[src/rtl/alu_operand_issue.sv]
// Operand-fetch/issue stage in front of the 32-bit ALU: register file, RAW scoreboard,
// write-back bypass and a single-entry issue register with valid/ready handshake.
module alu_operand_issue #(
    parameter int DW    = 32,
    parameter int AW    = 5,
    parameter int CTRLW = 4
) (
    input  logic             clk,
    input  logic             rst,
    input  logic             in_valid,
    output logic             in_ready,
    input  logic [AW-1:0]    in_rs,
    input  logic [AW-1:0]    in_rt,
    input  logic [AW-1:0]    in_rd,
    input  logic             in_rd_we,
    input  logic [CTRLW-1:0] in_ctrl,
    input  logic             wb_en,
    input  logic [AW-1:0]    wb_addr,
    input  logic [DW-1:0]    wb_data,
    output logic             out_valid,
    input  logic             out_ready,
    output logic [DW-1:0]    src1,
    output logic [DW-1:0]    src2,
    output logic [CTRLW-1:0] ALU_control,
    output logic [AW-1:0]    out_rd,
    output logic             out_rd_we
);

    localparam int NREG = 2 ** AW;

    logic [DW-1:0]   regs [NREG];
    logic [NREG-1:0] pending;
    logic [NREG-1:0] pending_next;

    logic          wb_write;
    logic          wb_hit_rs;
    logic          wb_hit_rt;
    logic          hazard;
    logic          accept;
    logic [DW-1:0] rs_val;
    logic [DW-1:0] rt_val;

    assign wb_write  = wb_en && (wb_addr != '0);
    assign wb_hit_rs = wb_write && (wb_addr == in_rs);
    assign wb_hit_rt = wb_write && (wb_addr == in_rt);

    // A pending source is released in the very cycle its write-back arrives (bypass path).
    assign hazard   = (pending[in_rs] && !wb_hit_rs) || (pending[in_rt] && !wb_hit_rt);
    assign in_ready = !hazard && (!out_valid || out_ready);
    assign accept   = in_valid && in_ready;

    always_comb begin
        rs_val = '0;
        if (in_rs != '0) begin
            rs_val = wb_hit_rs ? wb_data : regs[in_rs];
        end
    end

    always_comb begin
        rt_val = '0;
        if (in_rt != '0) begin
            rt_val = wb_hit_rt ? wb_data : regs[in_rt];
        end
    end

    always_ff @(posedge clk or posedge rst) begin
        if (rst) begin
            for (int unsigned i = 0; i < NREG; i++) begin
                regs[i] <= '0;
            end
        end else if (wb_write) begin
            regs[wb_addr] <= wb_data;
        end
    end

    // Set is applied after clear so an issue to rd wins over a same-edge write-back to rd.
    always_comb begin
        pending_next = pending;
        if (wb_write) begin
            pending_next[wb_addr] = 1'b0;
        end
        if (accept && in_rd_we && (in_rd != '0)) begin
            pending_next[in_rd] = 1'b1;
        end
    end

    always_ff @(posedge clk or posedge rst) begin
        if (rst) begin
            pending <= '0;
        end else begin
            pending <= pending_next;
        end
    end

    always_ff @(posedge clk or posedge rst) begin
        if (rst) begin
            out_valid   <= 1'b0;
            src1        <= '0;
            src2        <= '0;
            ALU_control <= '0;
            out_rd      <= '0;
            out_rd_we   <= 1'b0;
        end else if (accept) begin
            out_valid   <= 1'b1;
            src1        <= rs_val;
            src2        <= rt_val;
            ALU_control <= in_ctrl;
            out_rd      <= in_rd;
            out_rd_we   <= in_rd_we;
        end else if (out_ready) begin
            out_valid   <= 1'b0;
        end
    end

endmodule
[config.mk]
export PLATFORM = asap7
export DESIGN_NAME = alu_operand_issue
export DESIGN_NICKNAME = d
export VERILOG_FILES = /design/src/rtl/alu_operand_issue.sv
export SDC_FILE = /design/constraint.sdc
export NUM_CORES = 2
export LEC_CHECK = 0
export BUFFER_PORTS_ARGS = -buffer_cell BUFx4_ASAP7_75t_R
export CORE_MARGIN = 1
export CORE_UTILIZATION = 64
export CORNER = BC
export CTS_CLUSTER_SIZE = 14
export DETAILED_ROUTE_END_ITERATION = 8
export GPL_TIMING_DRIVEN = 0
export PLACE_DENSITY = 0.83
export SKIP_LAST_GASP = 1
export SYNTH_ARGS = -nofsm -noshare
export SYNTH_HDL_FRONTEND = slang
export SYNTH_SLANG_ARGS = --single-unit
export TNS_END_PERCENT = 5
[constraint.sdc]
# times in ps, capacitances in fF
create_clock -name clk -period 2670 [get_ports clk]
set_clock_uncertainty 20 [all_clocks]
set_input_delay 0 -clock clk [delete_from_list [all_inputs] [get_ports clk]]
set_output_delay 0 -clock clk [all_outputs]
set_load 0.5 [all_outputs]
==> metrics.md <==
| Metric | Value |
|---|---|
| DRT iter0 DRCs | around 5700 |
| RSZ-0062 raised after global routing | false |
| RR Startpoint | pending[3] |
| H-tree levels | 3 |
| Synth warn | 1 |
| Via/cell ratio | about 11 |
| Pin count of the biggest net entering global routing | 63 |
| Mapped Cells | slightly below 8000 |
| Pwr Density | between 1500 and 2000 nW/um^2 |
| Wire length per cell | around 5.5 um |
| Tot GR Track Use | between 30% and 40% |
| CP startpoint | rst |
| Critical path's largest stage delay | between 60 and 70 ps |
| Core area | 1580 um^2 |
| Top FF cell, synth | DFFASRHQNx1 |
| Remaining DRCs | 0 |
| #FFs+latches synth | 1098 |
| Initial Utilization | around 65% |
| Delay-heaviest family, CP | buffers and inverters |
| Num ports | around 140 |
| Crit path required time | 2749 ps |
| Synth Area per Inst | ~0.13 um^2 |
| Max-slew headroom | 40.0% |
| CTS max path bufs | 3 |
| Routability cong. | 0.899 |
| Slew @ Worst Pin | 192 ps |
| Routed WL | ~55 mm |
| P_leak | approximately 600 nW |
| Final core occ | between 70% and 80% |
| First-pass GRT wire length | slightly below 70 mm |
| Crit share post-route | roughly 16% |
| Hold Fails Final Rpt | 0 |
| Port Buf Inserts | ~120 |
| Total Nets Final | roughly 10000 |
| Ordered cell list for the critical path | BUFx2, BUFx2, BUFx2, BUFx4, BUFx2, BUFx2, BUFx2, INVx3, BUFx2, BUFx16f, BUFx16f, BUFx16f, BUFx16f, BUFx16f |
| Area Growth Syn to Fin | 13.6% |
| ANT nets after route | 0 |
| Cell Area, Synth | 1020 um^2 |
| CP max stage cell | BUFx2 |
| Hold wc startpoint | wb_data[0] |
| Fraction of layout cells with a size suffix above 1 | a little under two fifths |
| Worst EP arrival | around 500 ps |
| Setup Buffers After CTS | 0 |
| Status | finished clean |
| 1st-pass router iterations | 9 |
| Diodes inserted | 0 |
| WS Path Type | primary input to async pin |
| Synth unique cells | 40 |
| WHS | ~7 ps |
| Number of buffers created by CTS | 88 |
| Critical path's most frequent cell | BUFx2 |
| Number of max-cap violations | 0 |
| Fill cells | roughly 8000 |
| FFs w/ async S/R, synth | 100% |
| Worst VDD drop | around 0.72 mV |
| Number of global-route vias before repair | between 80000 and 90000 |
| CP Launch Type | primary input |
| Non-filler cells, final | between 10000 and 15000 |
| Setup Viol. Count Final | 0 |
| Register area share after synthesis | between 40% and 50% |
| Row cnt | around 150 |
| Via count | 108860 |
| Peak Freq | about 2400 MHz |
| CTS clk-pin slew, worst paths | between 10 and 15 ps |
| Setup TNS | 0 ps |
| TritonCTS Sinks | ~1100 |
| CTS tree | done |
| Setup crit end kind | async pin |
| Die height | approximately 42 um |
| Die ar. | 1760 um^2 |
| Final max-slew violation count | 0 |
| DP HPWL | between 30 and 40 mm |
| Root buf cell | BUFx8 |
| Worst-skew pair later-pin latency | 89 ps |
| Cells after DPL | roughly 9500 |
| Hold Path Class | primary input to flop |
| Final Power | 0.00231 W |
| Gr ovfl total | 0 |
| Chip Width | 42.0 um |
| Worst-path maximum fanout | between 60 and 70 |
| Tmin final | 419 ps |
| WP buf/inv | 14 |
==> power breakdown <==
group | internal [W] | switching [W] | total, W
combinational | 0.000448 | 0.000426 | 0.000874
clock | 0.000290 | 0.000247 | 0.000538
sequential | 0.000772 | 0.000129 | 0.000901
total | 0.00151 | 0.000802 | 0.00231
==> worst reg2reg max path, delay by kind of cell (launching register included) <==
family	cells	stage delay, ps
AND/OR/NAND/NOR	1	24
buffers and inverters	6	106
AO/OA/AOI/OAI	6	132
flip-flops	1	53
==> area by class of cell <==
cell class,count,area (um^2),area share [%]
buffer,826,63.6,5.47
clock buffer,89,27.2,2.34
clock inverter,1,0.321,0.0276
inverter,794,34.8,3.00
multi-input combinational,5162,508,43.8
sequential,1098,416,35.8
tap,368,10.7,0.924
tie,1098,48.0,4.13
timing repair buffer,600,52.3,4.50
==> cell usage in the layout, fill, tap and decap left out, drive strengths merged <==
master and n:
OR2 20, OAI22 45, AO211 1, AO21 854
AND3 94, OA31 1, OA33 29, AOI211 5
AND5 3, AND4 15, AOI22 12, AO222 2
NOR2 146, NAND2 1228, DFFASRHQN 1098, XNOR2 10
OR4 46, AOI221 12, OR3 397, AOI21 16
OA21 1171, OA211 851, OR5 6, BUF 1515
AO32 25, AND2 91, OAI21 16, AO33 1
TIEHI 1098, INV 794, AO221 64, CKINVDC 1
OA22 1
==> kinds of logic (layout without fill, tap and decap cells) <==
logic type,after synthesis,in the layout,share of synthesized area [%]
buffers and inverters,1620,2310,9.62
DFF,1098,1098,40.7
other,1,1098,0.00428
and+or+nand+nor,2046,2046,17.6
AOI/OAI and AO/OA,3106,3106,31.9
xor gates and xnor gates,10,10,0.157
==> per-layer routing <==
metal | track usage, % | wire (um)
M2 | 58.4 | 9570
M3 | 59.3 | 20700
M4 | 33.7 | 14800
M5 | 26.4 | 7480
M6 | 7.17 | 2640
M7 | 0.834 | 262
==> sequential cells by signal, summed over array words and instances, names as in the netlist <==
register,cells
regs,992
src2,32
ALU_control,4
pending,31
out_valid,1
out_rd_we,1
out_rd,5
src1,32
==> cell usage after synthesis, drive strengths merged, types with 2 or more instances <==
master	count	share of area, %
AOI22	12	0.17
OA211	851	9.7
BUF	826	6.2
OR5	6	0.068
AOI21	16	0.18
OA33	29	0.41
OAI21	16	0.18
XNOR2	10	0.16
OR2	20	0.17
AO21	854	7.3
AO222	2	0.034
OR4	46	0.46
AOI211	5	0.086
NAND2	1228	11
AND5	3	0.034
OR3	397	3.4
DFFASRHQN	1098	41
OAI22	45	0.64
NOR2	146	1.2
AND4	15	0.15
OA21	1171	12
AND3	94	0.80
INV	794	3.4
AO221	64	0.91
AOI221	12	0.24
AO32	25	0.29
AND2	91	0.78
==> timing repair <==
| action | in CTS | in global routing |
|---|---|---|
| endpoints found under the hold margin | 1341 | 0 |
| resized for setup | 0 | 0 |
| setup endpoints to repair | 0 | 0 |
| hold buffers | 456 | 0 |
==> through the flow <==
stage                     area, um^2  worst slack (ps)
final                           1160              2251
after global routing            1160              2281
after CTS                       1160              2331
after detailed placement        1100              2300
after global placement          1090              -264
after floorplan                 1070               523
==> path summary, 6_finish.rpt <==
kind | slack, ps | depth (start not counted) | endpoint
min in group asynchronous | 23 | 9 | ALU_control[1]
worst max-delay path | 2251 | 14 | regs[169]
worst min-delay path | 7 | 8 | regs[864]
worst min register to register | 19 | 1 | pending[24]
worst max register to register | 2315 | 13 | ALU_control[0]
max in group clk | 2315 | 13 | ALU_control[0]
No activity file was read; power rests on OpenSTA's default activity.
